===== src/rtl/ls_mem_arbiter.sv =====
// Load/store sequencer and two-port round-robin arbiter for the data-memory
// path. Drives MAR latch, RAM enable/write-enable and MDR control, then
// returns ack/err and read data to whichever port was granted.
module ls_mem_arbiter #(
    parameter int AW = 4,
    parameter int DW = 16
) (
    input  logic          clk,
    input  logic          rst,
    input  logic          req0,
    input  logic          we0,
    input  logic [7:0]    addr0,
    input  logic [DW-1:0] wdata0,
    output logic          ack0,
    output logic          err0,
    input  logic          req1,
    input  logic          we1,
    input  logic [7:0]    addr1,
    input  logic [DW-1:0] wdata1,
    output logic          ack1,
    output logic          err1,
    output logic [DW-1:0] rdata,
    output logic          busy,
    output logic          en_mar,
    output logic [7:0]    mar_addr,
    output logic [1:0]    mdr_ctrl,
    output logic [DW-1:0] mdr_wdata,
    output logic          ram_en,
    output logic          ram_wea,
    input  logic [DW-1:0] ram_rd_data
);

    typedef enum logic [2:0] {IDLE, LATCH, ACCESS, RWAIT, CAPT, ACK} state_t;

    state_t        state;
    logic          last;
    logic          g_port;
    logic          g_we;
    logic          sel_port;
    logic          sel_we;
    logic [7:0]    sel_addr;
    logic [DW-1:0] sel_wdata;
    logic          sel_oor;

    // Round-robin pick among current requesters; only consumed in IDLE
    always_comb begin
        sel_port = 1'b0;
        if (req0 && req1)
            sel_port = ~last;
        else if (req1)
            sel_port = 1'b1;
        sel_we    = sel_port ? we1    : we0;
        sel_addr  = sel_port ? addr1  : addr0;
        sel_wdata = sel_port ? wdata1 : wdata0;
        sel_oor   = (sel_addr >> AW) != 8'd0;
    end

    // Sequencer: every output is registered and set on entry to the state it belongs to
    always_ff @(posedge clk) begin
        if (!rst) begin
            state     <= IDLE;
            last      <= 1'b1;
            g_port    <= 1'b0;
            g_we      <= 1'b0;
            ack0      <= 1'b0;
            err0      <= 1'b0;
            ack1      <= 1'b0;
            err1      <= 1'b0;
            rdata     <= '0;
            busy      <= 1'b0;
            en_mar    <= 1'b0;
            mar_addr  <= '0;
            mdr_ctrl  <= 2'b00;
            mdr_wdata <= '0;
            ram_en    <= 1'b0;
            ram_wea   <= 1'b0;
        end else begin
            ack0      <= 1'b0;
            err0      <= 1'b0;
            ack1      <= 1'b0;
            err1      <= 1'b0;
            en_mar    <= 1'b0;
            mar_addr  <= '0;
            mdr_ctrl  <= 2'b00;
            mdr_wdata <= '0;
            ram_en    <= 1'b0;
            ram_wea   <= 1'b0;
            case (state)
                IDLE: begin
                    if (req0 || req1) begin
                        g_port <= sel_port;
                        g_we   <= sel_we;
                        busy   <= 1'b1;
                        if (sel_oor) begin
                            // Out-of-range: skip the memory path entirely
                            state <= ACK;
                            rdata <= '0;
                            if (sel_port) begin
                                ack1 <= 1'b1;
                                err1 <= 1'b1;
                            end else begin
                                ack0 <= 1'b1;
                                err0 <= 1'b1;
                            end
                        end else begin
                            state    <= LATCH;
                            en_mar   <= 1'b1;
                            mar_addr <= sel_addr;
                            if (sel_we) begin
                                mdr_ctrl  <= 2'b10;
                                mdr_wdata <= sel_wdata;
                            end
                        end
                    end
                end
                LATCH: begin
                    state   <= ACCESS;
                    ram_en  <= 1'b1;
                    ram_wea <= g_we;
                end
                ACCESS: begin
                    if (g_we) begin
                        state <= ACK;
                        ack0  <= ~g_port;
                        ack1  <= g_port;
                    end else begin
                        state <= RWAIT;
                    end
                end
                RWAIT: begin
                    state    <= CAPT;
                    mdr_ctrl <= 2'b01;
                end
                CAPT: begin
                    state <= ACK;
                    rdata <= ram_rd_data;
                    ack0  <= ~g_port;
                    ack1  <= g_port;
                end
                ACK: begin
                    state <= IDLE;
                    busy  <= 1'b0;
                    last  <= g_port;
                end
                default: begin
                    state <= IDLE;
                    busy  <= 1'b0;
                end
            endcase
        end
    end

endmodule


===== config.mk =====
export PLATFORM = ihp-sg13g2
export DESIGN_NAME = ls_mem_arbiter
export DESIGN_NICKNAME = d
export VERILOG_FILES = /design/src/rtl/ls_mem_arbiter.sv
export SDC_FILE = /design/constraint.sdc
export NUM_CORES = 1
export LEC_CHECK = 0
export BUFFER_PORTS_ARGS = -buffer_cell sg13g2_buf_2
export CORE_AREA = 18 18 119 122
export DETAILED_ROUTE_END_ITERATION = 12
export DIE_AREA = 0 0 137 140
export GPL_TIMING_DRIVEN = 0
export PLACE_DENSITY = 0.79
export RECOVER_POWER = 25
export SETUP_SLACK_MARGIN = 0.02
export SYNTH_ARGS = -nofsm -noshare
export SYNTH_HDL_FRONTEND = slang
export SYNTH_SLANG_ARGS = --single-unit

===== constraint.sdc =====
create_clock -name clk -period 1.28 [get_ports clk]
set_input_delay 0.192 -clock clk [delete_from_list [all_inputs] [get_ports clk]]
set_output_delay 0.192 -clock clk [all_outputs]
set_load 0.005 [all_outputs]

===== ihp-sg13g2_excerpts/config.mk =====
# Some lines of ihp-sg13g2/config.mk
# The design's config.mk overrides what is set with ?=.
export DONT_USE_CELLS += \
sg13g2_lgcp_1 \
sg13g2_sighold \
sg13g2_slgcp_1 \
sg13g2_dfrbp_2
export MIN_ROUTING_LAYER    ?= Metal2
export MAX_ROUTING_LAYER    ?= Metal5

===== ihp-sg13g2_excerpts/tech.lef =====
# Some lines of ihp-sg13g2/lef/sg13g2_tech.lef
LAYER Metal1
  TYPE ROUTING ;
  DIRECTION HORIZONTAL ;
  PITCH 0.42 ;
  WIDTH 0.16 ;
END Metal1
LAYER Metal2
  TYPE ROUTING ;
  DIRECTION VERTICAL ;
  PITCH 0.48 ;
  WIDTH 0.20 ;
END Metal2
LAYER Metal3
  TYPE ROUTING ;
  DIRECTION HORIZONTAL ;
  PITCH 0.42 ;
  WIDTH 0.20 ;
END Metal3
LAYER Metal4
  TYPE ROUTING ;
  DIRECTION VERTICAL ;
  PITCH 0.48 ;
  WIDTH 0.20 ;
END Metal4
LAYER Metal5
  TYPE ROUTING ;
  DIRECTION HORIZONTAL ;
  PITCH 0.42 ;
  WIDTH 0.20 ;
END Metal5
# Some lines of ihp-sg13g2/lef/sg13g2_stdcell.lef
SITE CoreSite
  CLASS CORE ;
  SIZE 0.48 BY 3.78 ;
END CoreSite

===== ihp-sg13g2_excerpts/setRC.tcl =====
# Some lines of ihp-sg13g2/setRC.tcl
# kohm/um and pF/um, for estimates until the routed wires are extracted.
set_layer_rc -layer Metal2 -resistance 2.53519E-03 -capacitance 1.69121E-04
set_layer_rc -layer Metal3 -resistance 1.54329E-03 -capacitance 1.82832E-04
set_layer_rc -layer Metal4 -resistance 6.31424E-04 -capacitance 1.66454E-04
set_layer_rc -layer Metal5 -resistance 6.84051E-04 -capacitance 8.57431E-05
set_wire_rc -signal -resistance 2.07259E-03 -capacitance 1.73072E-04
set_wire_rc -clock -resistance 2.48603E-03 -capacitance 1.44812E-04

===== ihp-sg13g2_excerpts/cells.lib =====
/* An excerpt, not the whole library; the values are those that the flow read. Cells: for some kinds
   of gate, the type with the most instances after synthesis of run 1. Some cells of the worst setup
   path after synthesis of run 1 are included. Some of that path's arcs have their delay table, with
   only the index points near the path's slews and loads. Where several tables fit an arc's edges,
   the slowest sets its delay; tables that set no delay on this path are left out. Other cells,
   attributes and tables are omitted. */
/* ihp-sg13g2/lib/sg13g2_stdcell_typ_1p20V_25C.lib */
library (sg13g2_stdcell_typ_1p20V_25C) {
  delay_model : table_lookup;
  capacitive_load_unit (1,pf);
  leakage_power_unit : "1pW";
  time_unit : "1ns";
  voltage_unit : "1V";
  input_threshold_pct_fall : 50;
  input_threshold_pct_rise : 50;
  nom_temperature : 25;
  nom_voltage : 1.2;
  output_threshold_pct_fall : 50;
  output_threshold_pct_rise : 50;
  slew_lower_threshold_pct_fall : 20;
  slew_lower_threshold_pct_rise : 20;
  slew_upper_threshold_pct_fall : 80;
  slew_upper_threshold_pct_rise : 80;
  operating_conditions (sg13g2_stdcell_typ_1p20V_25C) {
    process : 1;
    temperature : 25;
    voltage : 1.2;
  }
  lu_table_template (TIMING_DELAY_7x7ds1) {
    variable_1 : input_net_transition;
    variable_2 : total_output_net_capacitance;
  }
  cell (sg13g2_a21oi_1) {
    area : 9.072;
    cell_leakage_power : 114.477;
    pin (Y) {
      direction : "output";
      function : "!((A1*A2)+B1)";
      max_capacitance : 0.3;
    }
    pin (A1) {
      direction : "input";
      capacitance : 0.00301392;
    }
    pin (A2) {
      direction : "input";
      capacitance : 0.00304949;
    }
    pin (B1) {
      direction : "input";
      capacitance : 0.00287829;
    }
  }
  cell (sg13g2_a22oi_1) {
    area : 10.8486;
    pin (Y) {
      direction : "output";
      function : "!((A1*A2)+(B1*B2))";
      max_capacitance : 0.3;
      timing () {
        related_pin : "A2";
        timing_sense : negative_unate;
        timing_type : combinational;
        when : "(A1 * B1)";
        cell_fall (TIMING_DELAY_7x7ds1) {
          index_1 ("0.0186, 0.0966");
          index_2 ("0.001, 0.0234, 0.039");
          values ( \
            "0.0483823, 0.143352, 0.207556", \
            "0.0785711, 0.180684, 0.24529" \
          );
        }
      }
    }
    pin (A1) {
      direction : "input";
      capacitance : 0.00310361;
    }
    pin (A2) {
      direction : "input";
      capacitance : 0.00309569;
    }
    pin (B1) {
      direction : "input";
      capacitance : 0.00303787;
    }
    pin (B2) {
      direction : "input";
      capacitance : 0.00301539;
    }
  }
  cell (sg13g2_and3_1) {
    area : 12.7008;
    cell_leakage_power : 146.662;
    pin (X) {
      direction : "output";
      function : "(A*B*C)";
      max_capacitance : 0.3;
    }
    pin (A) {
      direction : "input";
      capacitance : 0.00253572;
    }
    pin (B) {
      direction : "input";
      capacitance : 0.00251441;
    }
    pin (C) {
      direction : "input";
      capacitance : 0.00252248;
    }
  }
  cell (sg13g2_buf_8) {
    area : 23.5872;
    pin (X) {
      direction : "output";
      function : "A";
      max_capacitance : 2.4;
      timing () {
        related_pin : "A";
        timing_sense : positive_unate;
        timing_type : combinational;
        cell_rise (TIMING_DELAY_7x7ds1) {
          index_1 ("0.0966, 0.174, 0.3294");
          index_2 ("0.001, 0.1872");
          values ( \
            "0.0936785, 0.167695", \
            "0.118276, 0.194256", \
            "0.153844, 0.234287" \
          );
        }
      }
    }
    pin (A) {
      direction : "input";
      capacitance : 0.00856578;
    }
  }
  cell (sg13g2_dfrbpq_1) {
    area : 48.9888;
    cell_leakage_power : 510.516;
    pin (Q) {
      direction : "output";
      function : "IQ";
      max_capacitance : 0.3;
      timing () {
        related_pin : "CLK";
        timing_sense : non_unate;
        timing_type : rising_edge;
        cell_rise (TIMING_DELAY_7x7ds1) {
          index_1 ("0.0186, 0.0966, 0.174");
          index_2 ("0.039, 0.0648");
          values ( \
            "0.264872, 0.336742", \
            "0.303134, 0.374646", \
            "0.328671, 0.400172" \
          );
        }
      }
    }
    pin (CLK) {
      direction : "input";
      capacitance : 0.00276968;
    }
    pin (D) {
      direction : "input";
      capacitance : 0.00141962;
    }
    pin (RESET_B) {
      direction : "input";
      capacitance : 0.00508666;
    }
    ff (IQ,IQN) {
      clear : "RESET_B'";
      clocked_on : "CLK";
      next_state : "D";
    }
  }
  cell (sg13g2_inv_8) {
    area : 18.144;
    pin (Y) {
      direction : "output";
      function : "!(A)";
      max_capacitance : 2.4;
      timing () {
        related_pin : "A";
        timing_sense : negative_unate;
        timing_type : combinational;
        cell_fall (TIMING_DELAY_7x7ds1) {
          index_1 ("0.174, 0.3294");
          index_2 ("0.001, 0.1872");
          values ( \
            "0.0387197, 0.151832", \
            "0.0482215, 0.202612" \
          );
        }
      }
    }
    pin (A) {
      direction : "input";
      capacitance : 0.0224507;
    }
  }
  cell (sg13g2_nand2_1) {
    area : 7.2576;
    cell_leakage_power : 81.2456;
    pin (Y) {
      direction : "output";
      function : "!(A*B)";
      max_capacitance : 0.3;
    }
    pin (A) {
      direction : "input";
      capacitance : 0.00288593;
    }
    pin (B) {
      direction : "input";
      capacitance : 0.00297812;
    }
  }
  cell (sg13g2_nor3_1) {
    area : 9.072;
    cell_leakage_power : 95.0841;
    pin (Y) {
      direction : "output";
      function : "!(A+B+C)";
      max_capacitance : 0.3;
    }
    pin (A) {
      direction : "input";
      capacitance : 0.00301098;
    }
    pin (B) {
      direction : "input";
      capacitance : 0.00302226;
    }
    pin (C) {
      direction : "input";
      capacitance : 0.00289876;
    }
  }
  cell (sg13g2_nor4_2) {
    area : 21.7728;
    pin (Y) {
      direction : "output";
      function : "!(A+B+C+D)";
      max_capacitance : 0.6;
      timing () {
        related_pin : "C";
        timing_sense : negative_unate;
        timing_type : combinational;
        cell_rise (TIMING_DELAY_7x7ds1) {
          index_1 ("0.0186, 0.0966");
          index_2 ("0.001, 0.0468, 0.078");
          values ( \
            "0.0914896, 0.366506, 0.550948", \
            "0.115165, 0.392629, 0.577629" \
          );
        }
      }
    }
    pin (A) {
      direction : "input";
      capacitance : 0.00575888;
    }
    pin (B) {
      direction : "input";
      capacitance : 0.00571716;
    }
    pin (C) {
      direction : "input";
      capacitance : 0.00567206;
    }
    pin (D) {
      direction : "input";
      capacitance : 0.00553397;
    }
  }
  cell (sg13g2_o21ai_1) {
    area : 9.072;
    pin (Y) {
      direction : "output";
      function : "!((A1+A2)*B1)";
      max_capacitance : 0.3;
      timing () {
        related_pin : "B1";
        timing_sense : negative_unate;
        timing_type : combinational;
        when : "(!A1 * A2)";
        cell_rise (TIMING_DELAY_7x7ds1) {
          index_1 ("0.0186, 0.0966");
          index_2 ("0.001, 0.0234");
          values ( \
            "0.0262113, 0.103863", \
            "0.049992, 0.147256" \
          );
        }
      }
    }
    pin (A1) {
      direction : "input";
      capacitance : 0.00337155;
    }
    pin (A2) {
      direction : "input";
      capacitance : 0.0033406;
    }
    pin (B1) {
      direction : "input";
      capacitance : 0.00320963;
    }
  }
}

# Word level (Yosys, flattened, before mapping)
# Index checks and enable logic that the tools add are counted.
# word_totals
reg_bits,56
wordCells,74
input_bits,70
output_inout_bits,50
# classes
n_bitwise,7
reduce_logical,14
n_mux,30
eq_ne,7
# ops
cell,n
16-bit 2-to-1 mux,3
16-bit one-hot mux with 2 select lines,1
3-bit one-hot mux with 5 select lines,1
1-bit 2-to-1 mux,14
3-bit 2-to-1 mux,3
8-bit 2-to-1 mux,1
2-bit AND reduction,4
8-bit nonzero test,1
4-bit OR reduction,2
1-bit NOT,7
3-bit by 2-bit == test with 1-bit output (second input constant),2
3-bit == test (second input constant),2
2-bit 2-to-1 mux,3
1-bit one-hot mux with 3 select lines,2
3-bit AND reduction,2
5-bit OR reduction,1
2-bit inequality test (second input constant),2
2-bit one-hot mux with 2 select lines,1
3-bit by 1-bit == test with 1-bit output (second input constant),1
3-bit logical NOT,1
1-bit one-hot mux with 2 select lines,1
2-bit nonzero test,1
1-bit logical AND,1
1-bit logical OR,1

# Logic depth before layout (Yosys ltp)
# Gate-level depths: netlist of run 1.
# depth
word_depth,7
mapped_depth,7
depth_no_buf,4

# Worst setup path before layout of run 1
# No wires, ideal clock.
# synth_timing
kind,reg2reg
from,reg state[2]
to,reg rdata[10]
t_arrival_ns,0.845
t_required_ns,1.153
synth_period_minus_slack_ns,0.972
setup_ns,0.127
path_buffers,1
path_slack_ns,0.308
stages_incl_launch_ff,6
path_cell_list,dfrbpq_1 -> inv_8 -> nor4_2 -> buf_8 -> a22oi_1 -> o21ai_1
# synth_via
elab_chain_len,3
elab_cells_between_ends,7
classes_between,3 x eq/ne; 1 x mux; 3 x reduce/logical
# synth_rtl
element,line,source
"start, declared",35,state_t state;
"start signal, assigned",61,state <= IDLE;
"start signal, assigned",96,state <= ACK;
"start signal, assigned",106,state <= LATCH;
3-bit == test or 3-bit logical NOT (tied branches),88,case (state)
2-bit nonzero test (no line) or 2-bit inequality test (tied branches),-,
3-bit AND reduction (no line),-,
"end signal, assigned",136,rdata <= ram_rd_data;
"end, declared",22,"output logic [DW-1:0] rdata,"
# Parallel ways exist; a longest one is shown, timed or not.
# A chain may end at the register's enable or synchronous reset.

# Worst setup path after layout of run 1
# layout_timing
from,reg last
to,reg mdr_wdata[9]
# layout_via
elab_chain_len,5
elab_cells_between_ends,8
classes_between,4 x mux; 2 x bitwise; 2 x reduce/logical
# layout_rtl
element,line,source
"start, declared",36,logic last;
"start signal, assigned",143,last <= g_port;
1-bit NOT *,49,sel_port = ~last;
1-bit 2-to-1 mux *,48,if (req0 && req1)
8-bit 2-to-1 mux or 1-bit 2-to-1 mux (tied branches),"53, 52",
8-bit nonzero test or 1-bit NOT (tied branches),-,
5-bit OR reduction (no line),-,
"end signal, assigned",111,mdr_wdata <= sel_wdata;
"end, declared",27,"output logic [DW-1:0] mdr_wdata,"
# Every way passes the cells marked *; elsewhere a longest branch is shown, timed or not.

# Use of the excerpt's cells after synthesis of run 1
# synth_cells_by_type
lib_cell,n,total_area_um2
dfrbpq_1,56,2743.4
a21oi_1,29,263.1
nand2_1,24,174.2
and3_1,23,292.1
nor3_1,21,190.5
a22oi_1,19,206.1
o21ai_1,19,172.4
buf_8,4,94.3
nor4_2,3,65.3
inv_8,2,36.3
types not in the excerpt (18),68,655.0
total,268,4892.7

# Slew, load and delay along the worst setup path after synthesis of run 1
# No wires, ideal clock.
# synth_path_start
kind,reg2reg
launch_clk_at_ns,0.0000
# synth_arcs
lib_cell,pins,edges,input_slew_ns,output_load_pF,arc_delay_ns
dfrbpq_1,CLK -> Q,rise -> rise,0.0000,0.0465,0.2768
inv_8,A -> Y,rise -> fall,0.1958,0.0171,0.0503
nor4_2,C -> Y,fall -> rise,0.0380,0.0276,0.2574
buf_8,A -> X,rise -> rise,0.2883,0.0315,0.1574
a22oi_1,A2 -> Y,rise -> fall,0.0411,0.0031,0.0663
o21ai_1,B1 -> Y,fall -> rise,0.0470,0.0014,0.0364
# synth_capture
t_arrival_ns,0.8446
t_required_ns,1.1528
path_slack_ns,0.3082

==> impl_metrics.tcl, run 1 <==
set metrics [dict create \
    grt_max_degree 9 \
    cap_violations 0 \
    cts_made_buffers 9 \
    syn_inst 268 \
    num-fill-cells 534 \
    fin_crit_ns 1.156 \
    area_delta_synth_final_pct 35.56 \
    synth_comb_area_leader "simple AND/OR/NAND/NOR gates" \
    clock_latency_ns 0.23 \
    rsz0062_at_grt "false" \
    place_congestion 0.5875 \
    maxSlewHeadroom_pct 89.60 \
    via_per_inst 5.262 \
    worstPathArrival_ns 1.26 \
    power_density_nw_per_um2 534.0 \
    die_area_um2 19180 \
    p_leak_nw 258.5 \
    finalClockSkew_ns 0.007211 \
    drt_iter0_drc 192 \
    max_stage_delay_ns 0.20 \
    multiInputGateArea_um2 1829 \
    ys_seq_area_share_pct 56.07 \
    slew_violations 0 \
    cts_root_buf "buf_4" \
    worstPathMaxFanout 8 \
    worst_slew_pin_slew_ns 0.2607 \
    syn_avg_cell_area_um2 18.26 \
    cp_cell_sequence "nand2_2 > and3_1 > a22oi_1 > buf_4 > buf_4 > buf_1 > nor3_1" \
    holdBufCountCts 0 \
    ir_drop_uv 10450 \
    ys_types 28 \
    wire_per_inst_um 23.91 \
    dr_total_vias 2489 \
    dp_slack_ns -0.1344 \
    drtAntennaViolNets 0 \
    clk_pin_slew_worst_paths_ns 0.05 \
    total_power_w 0.003543 \
    num_io_pins 120 \
    final_cell_mix "buf_2, tiehi, dfrbpq_1, buf_1, a21oi_1" \
    critPathKind "reg -> reg" \
    antenna_found_initial 0 \
    yosys_register_bits 56 \
    seq_area_um2 2747 \
    overflow 0 \
    final_nets 545 \
    muxShareOfSynthArea_pct 0 \
    drcViolationCount 0 \
    h-tree-depth 3 \
    synth_compound_area_share_pct 13.41 \
    synthesis.area_um2 4893 \
    finalCritPeriodShare_pct 90.28 \
    cts_tree "built" \
    grt_pass1_vias 2633 \
    dpl.hpwl_mm 9.527 \
    io_buffer_count 118 \
    drv_fanout 0 \
    die_x_um 137 \
    fp.dieH_um 140 \
    fmax_mhz 865.3 \
    cp_slowest_cell "dfrbpq_1" \
    final_common_cell "buf_2" \
    drive_gt1_share_pct 27.91 \
    required_ns 1.38 \
    status "completed" \
    cpMostUsedCell "buf_4" \
    yosys.area_share.simple_pct 23.81 \
    start_util_pct 47.79 \
    crit_path_start_kind "flop" \
    track_usage_pct 8.323 \
    cts_buffer_depth 2 \
    drt-total-wl_mm 11.31 \
    finalHoldViolCount 0 \
    antennaDiodeCount 0 \
    nWellTaps 0 \
    fin_ws_ns 0.1244 \
    fp.coreArea_um2 10240 \
    ys_warn_count 1 \
    drt-pass1-iter-count 4 \
    grt_first_pass_wirelength_mm 17.79 \
    ys.flop_type "dfrbpq_1" \
    yosys.area_share.xor_xnor_pct 0 \
    clkSinkCount 56 \
    setup_viol 0 \
    hp-class "in -> reg" \
    cp-end-kind "flop" \
    rows 27 \
]
## power breakdown
group	internal, W	switching (W)
logic	0.000216	0.000239
clock network	0.000259	0.000337
registers	0.00245	0.0000388
## per-stage QoR
step	util (%)	cells	hold WS, ns	instance area, um^2	setup TNS (ns)
after floorplan	-	326	0.2693	5314	0
after global placement	62.36	444	0.2909	6385	0
after detailed placement	63.71	463	0.3002	6523	-1.128
after CTS	65.11	473	0.1334	6666	0
after global routing	64.79	473	0.1261	6633	0
final	64.79	473	0.1480	6633	0
## sequential cells by signal, summed over array words and instances (netlist names), 2 cells and up
register   flops
state          3
mdr_ctrl       2
mar_addr       8
rdata         16
mdr_wdata     16
## area by class of cell
class | count | share of cell area, %
buffer | 21 | 4.103
clock buffer | 9 | 1.969
inverter | 3 | 0.6291
multi-input combinational | 186 | 27.57
sequential | 56 | 41.41
tie | 60 | 6.565
timing repair buffer | 138 | 17.75
## synthesized netlist by cell type, types with 2 or more instances
cell type / count / area [um^2]
buf_4: 7 / 101.6
o21ai_1: 19 / 172.4
nor4_2: 3 / 65.32
nand2_1: 24 / 174.2
buf_8: 4 / 94.35
nand2b_1: 2 / 18.14
a21oi_1: 29 / 263.1
nor2_1: 9 / 65.32
nor3_1: 21 / 190.5
buf_1: 8 / 58.06
nor2_2: 2 / 21.77
nand3_1: 2 / 18.14
dfrbpq_1: 56 / 2743
and3_1: 23 / 292.1
or2_1: 4 / 36.29
nand3b_1: 4 / 50.80
inv_8: 2 / 36.29
and2_1: 20 / 181.4
a22oi_1: 19 / 206.1
buf_2: 2 / 18.14
## kinds of logic after synthesis
family | after synthesis
compound gates | 68
buf+inv | 24
flops | 56
other cells | 2
simple gates | 118
## per-layer routing
layer   part of all wire (%)  vias to the layer above  routed length, um  global-route usage (%)
Metal4                   3.4                        0                384                       0
Metal1                     -                     1339                  -                       -
Metal3                    45                       69               5128                   12.86
Metal5                     0                        -                  0                       0
Metal2                    51                     1081               5798                   21.65
## critical path, delay by kind of cell, from the launching register on
kind | cells | cell delay, ns
compound gates | 1 | 0.09
buf+inv | 3 | 0.39
flops | 1 | 0.20
simple gates | 3 | 0.34
## final timing paths
check                                start            end  slack, ns  cells past startpoint
worst min-delay path            wdata0[10]  mdr_wdata[10]       0.15                      3
worst max-delay path                  last   mdr_wdata[9]       0.12                      7
worst min register to register    rdata[6]       rdata[6]       0.31                      2
worst max register to register        last   mdr_wdata[9]       0.12                      7
## what timing repair did
| item | CTS | global route |
|---|---|---|
| endpoints found under the setup margin | 10 | 20 |
| pin swaps | 1 | 1 |
| setup buffers | 1 | 0 |
| resized for setup | 2 | 6 |
(Power assumes the default switching activity.)
==> inputs of run 2 (changes only) <==
PLACE_DENSITY = 0.89   (was 0.79)
==> impl_metrics.tcl, run 2 (same netlist as run 1, synthesis figures left out) <==
set metrics [dict create \
    final_common_cell "buf_2" \
    setup_viol 0 \
    cap_violations 0 \
    rows 27 \
    drv_fanout 0 \
    die_area_um2 19180 \
    drt-total-wl_mm 11.55 \
    p_leak_nw 264.1 \
    area_delta_synth_final_pct 35.34 \
    num_io_pins 120 \
    fp.coreArea_um2 10240 \
    ir_drop_uv 5610 \
    drive_gt1_share_pct 26.85 \
    clk_pin_slew_worst_paths_ns 0.05 \
    grt_pass1_vias 2615 \
    dpl.hpwl_mm 9.787 \
    drtAntennaViolNets 0 \
    rsz0062_at_grt "false" \
    rr_startpoint "state[0]" \
    slew_violations 0 \
    holdPathEnd "busy" \
    drcViolationCount 0 \
    rr_endpoint "state[2]" \
    fp.dieH_um 140 \
    die_x_um 137 \
    clkSinkCount 56 \
    wire_per_inst_um 24.42 \
    track_usage_pct 8.323 \
    drt-pass1-iter-count 4 \
    final_cell_mix "buf_2, dfrbpq_1, tiehi, buf_1, a21oi_1" \
    cts_tree "built" \
    grt_first_pass_wirelength_mm 17.68 \
    cp-end-kind "flop" \
    fin_area_um2 6623 \
    total_power_w 0.003557 \
    required_ns 1.38 \
    cts_made_buffers 9 \
    gr-max-usage-layer "Metal2" \
    postPlaceCellArea_um2 6523 \
    grt_max_degree 9 \
    worst_slew_pin_slew_ns 0.2312 \
    dr_total_vias 2495 \
    crit_path_start_kind "flop" \
    via_per_inst 5.275 \
    overflow 0 \
    holdBufCountCts 0 \
    use_metal2_pct 21.28 \
    worstPathArrival_ns 1.25 \
    finalHoldViolCount 0 \
    power_density_nw_per_um2 537.1 \
    cts_root_buf "buf_4" \
    grtUsagemetal4_pct 0.09886 \
    finalClockSkew_ns 0.006735 \
    use_metal3_pct 13.06 \
    maxSlewHeadroom_pct 90.78 \
    r2r_setup_slack_ns 0.12 \
    drt_iter0_drc 155 \
    h-tree-depth 3 \
    critPathKind "reg -> reg" \
    whs_path_depth 3 \
    worstPathMaxFanout 8 \
    fmax_mhz 865.5 \
    place_congestion 0.5786 \
    largestRegisters "mdr_wdata x16, rdata x16, mar_addr x8" \
    fin_crit_ns 1.155 \
    finalCritPeriodShare_pct 90.27 \
    hold_start "rst" \
    final_nets 545 \
    fin_ws_ns 0.1246 \
    start_util_pct 47.79 \
    io_buffer_count 118 \
    clock_latency_ns 0.23 \
    nWellTaps 0 \
    antennaDiodeCount 0 \
    cts_buffer_depth 2 \
    r2r_cells 6 \
    dp_slack_ns -0.1221 \
    hp-class "in -> reg" \
    status "completed" \
    antenna_found_initial 0 \
]
-- run 2: cell count changes in the layout (fill, tap and decap cells not counted) --
cell,previous run,this run
dfrbpq_1,54,56
buf_2,99,97
nand2_1,23,24
buf_1,49,51
nand2_2,2,1
dfrbpq_2,2,0
-- run 2: timing repair --
item,4_1_cts,5_1_grt
pin swaps,1,1
gates cloned,0,0
resized for setup,0,3
endpoints found under the setup margin,8,22
setup buffers,1,0
-- run 2: critical path: stages (launching register included) --
cell      delay, ns
dfrbpq_1       0.26
nor2_2         0.13
o21ai_1        0.11
buf_8          0.12
buf_8          0.08
buf_1          0.15
a221oi_1       0.17
-- run 2: where the power goes --
part,switching [W],internal [W]
clock network,0.000352,0.000259
logic,0.000241,0.000216
registers,0.0000397,0.00245
-- run 2: final cells by class --
type,instances,area (um^2)
fill,527,3616
sequential,56,2743
multi-input combinational,186,1825
timing repair buffer,138,1174
tie,60,435.5
buffer,21,272.2
clock buffer,9,130.6
inverter,3,41.73
-- run 2: worst max path at each step --
| stage | start | endpoint | slack (ns) | cells after the start |
|---|---|---|---|---|
| 2_1_floorplan | state[2] | rdata[10] | 0.31 | 5 |
| 3_3_place_gp | rst | mdr_wdata[14] | 0.16 | 7 |
| 3_5_place_dp | state[1] | rdata[3] | -0.12 | 7 |
| 4_1_cts | state[0] | state[2] | 0.07 | 6 |
| 5_1_grt | state[2] | mdr_wdata[12] | 0.03 | 6 |
| 6_report | state[0] | state[2] | 0.12 | 6 |
-- run 2: routing by layer --
layer   vias to the layer above  routed length, um
Metal3                       40               5361
Metal2                     1114               6023
Metal5                        -                  0
Metal4                        0                166
Metal1                     1341                  -
-- run 2: through the flow --
stage          utilization [%]  std cells  setup TNS [ns]  hold slack, ns
2_1_floorplan                -        326               0          0.2693
3_3_place_gp             62.36        444               0          0.2896
3_5_place_dp             63.71        463         -0.9646          0.3008
4_1_cts                  65.05        473               0          0.1283
5_1_grt                  64.68        473               0          0.1197
6_report                 64.68        473               0          0.1391
==> inputs of run 3 (changes only) <==
PLACE_DENSITY = 0.9   (was 0.89)
==> impl_metrics.tcl, run 3 (same netlist as run 1, synthesis figures left out) <==
set metrics [dict create \
    grt_pass1_vias 2613 \
    antenna_found_initial 0 \
    grt_first_pass_wirelength_mm 17.95 \
    max_stage_delay_ns 0.22 \
    drt-pass1-iter-count 4 \
    drcViolationCount 0 \
    multiInputGateArea_um2 1829 \
    holdBufCountCts 0 \
    swShare_pct 17.96 \
    cts_tree "built" \
    required_ns 1.39 \
    final_common_cell "buf_2" \
    num_io_pins 120 \
    clk_pin_slew_worst_paths_ns 0.05 \
    worstPathArrival_ns 1.27 \
    critPathKind "reg -> reg" \
    crit_path_start_kind "flop" \
    cts_buffer_depth 2 \
    worst_slew_pin_slew_ns 0.2446 \
    finalCritPeriodShare_pct 91.06 \
    cp_slowest_cell "nor4_2" \
    p_switching_w 0.0006407 \
    cp-end-kind "flop" \
    setup_viol 0 \
    track_usage_pct 8.433 \
    cts_root_buf "buf_4" \
    h-tree-depth 3 \
    fin_crit_ns 1.166 \
    critical_path.top_delay_family "buffers and inverters" \
    die_area_um2 19180 \
    drt_iter0_drc 117 \
    nWellTaps 0 \
    tns_ns 0 \
    overflow 0 \
    timing.critical_path.buf_inv 4 \
    place_congestion 0.5834 \
    p_leak_nw 257.0 \
    cap_violations 0 \
    grt_max_degree 9 \
    die_x_um 137 \
    clkPwrFrac_pct 17.3 \
    num-fill-cells 546 \
    holdWs_ns 0.1389 \
    fp.dieH_um 140 \
    wire_per_inst_um 24.86 \
    fin_ws_ns 0.1144 \
    p_seq_share_pct 69.8 \
    total_power_w 0.003567 \
    io_buffer_count 118 \
    drt-total-wl_mm 11.78 \
    clkSinkCount 56 \
    fp.coreArea_um2 10240 \
    finalHoldViolCount 0 \
    hp-class "in -> reg" \
    p_comb_share_pct 13.0 \
    area_delta_synth_final_pct 35.67 \
    utilization_pct 64.84 \
    clock_latency_ns 0.24 \
    maxSlewHeadroom_pct 90.25 \
    status "completed" \
    p_int_w 0.002926 \
    dr_total_vias 2515 \
    worstPathMaxFanout 8 \
    rows 27 \
    cts_made_buffers 9 \
    start_util_pct 47.79 \
    drtAntennaViolNets 0 \
    dpl.hpwl_mm 9.982 \
    ir_drop_uv 8463 \
    finalClockSkew_ns 0.005524 \
    slew_violations 0 \
    drive_gt1_share_pct 27.64 \
    largestRegisters "mdr_wdata x16, rdata x16, mar_addr x8" \
    rsz0062_at_grt "false" \
    fmax_mhz 857.9 \
    power_density_nw_per_um2 537.3 \
    cp_cell_sequence "buf_8 > buf_2 > nor4_2 > buf_8 > buf_2 > a22oi_1 > o21ai_1" \
    via_per_inst 5.306 \
    final_cell_mix "buf_2, dfrbpq_1, tiehi, buf_1, a21oi_1" \
    drv_fanout 0 \
    final_nets 546 \
    seq_area_um2 2743 \
    antennaDiodeCount 0 \
    dp_slack_ns -0.1491 \
]
## run 3: cell count changes in the layout (fill, tap and decap cells not counted)
cell and delta:
buf_1 -2, buf_2 +3, nand2_1 -1, nand2_2 +1
## run 3: area by class of cell
| cell class | instances | share of cell area (%) |
|---|---|---|
| tie | 60 | 6.559 |
| clock buffer | 9 | 1.968 |
| sequential | 56 | 41.32 |
| inverter | 3 | 0.6286 |
| buffer | 21 | 4.099 |
| multi-input combinational | 186 | 27.55 |
| timing repair buffer | 139 | 17.87 |
## run 3: metal layers
metal / wire (um) / track usage (%) / share of wire, % / vias up
Metal4: 263 / 0.4449 / 2.2 / 0
Metal5: 0 / 0 / 0 / -
Metal2: 6199 / 20.98 / 53 / 1109
Metal1: - / - / - / 1345
Metal3: 5321 / 13.41 / 45 / 61
## run 3: stage by stage
| stage | instance area, um^2 | instances |
|---|---|---|
| 2_1_floorplan | 5314 | 326 |
| 3_3_place_gp | 6385 | 444 |
| 4_1_cts | 6662 | 473 |
| 3_5_place_dp | 6523 | 463 |
| 5_1_grt | 6639 | 474 |
| 6_report | 6639 | 474 |
## run 3: power by group through the flow
| stage | Combinational, W | Clock [W] | Sequential (W) |
|---|---|---|---|
| after CTS | 0.000456 | 0.000642 | 0.00249 |
| final | 0.000462 | 0.000617 | 0.00249 |
| after global routing | 0.000507 | 0.000698 | 0.00249 |
| after floorplan | 0.000251 | 0 | 0.00251 |
| after detailed placement | 0.000454 | 0 | 0.00252 |
| after global placement | 0.000421 | 0 | 0.00252 |
## run 3: final timing paths
kind / slack (ns) / cells after the start / start / endpoint
worst min register to register: 0.31 / 2 / busy / busy
worst max register to register: 0.11 / 7 / state[1] / rdata[13]
worst min-delay path: 0.14 / 3 / addr0[1] / mar_addr[1]
worst max-delay path: 0.11 / 7 / state[1] / rdata[13]
## run 3: repair_timing
| item | CTS | global route |
|---|---|---|
| resized for setup | 1 | 6 |
| endpoints found under the setup margin | 8 | 20 |
| pin swaps | 1 | 1 |
| setup buffers | 1 | 1 |
| cloned | 0 | 0 |
## run 3: worst min-delay path, delay by kind of cell
family / cells / cell delay [ns]
AO/OA/AOI/OAI: 1 / 0.06
buffers and inverters: 1 / 0.06
AND/OR/NAND/NOR: 1 / 0.03
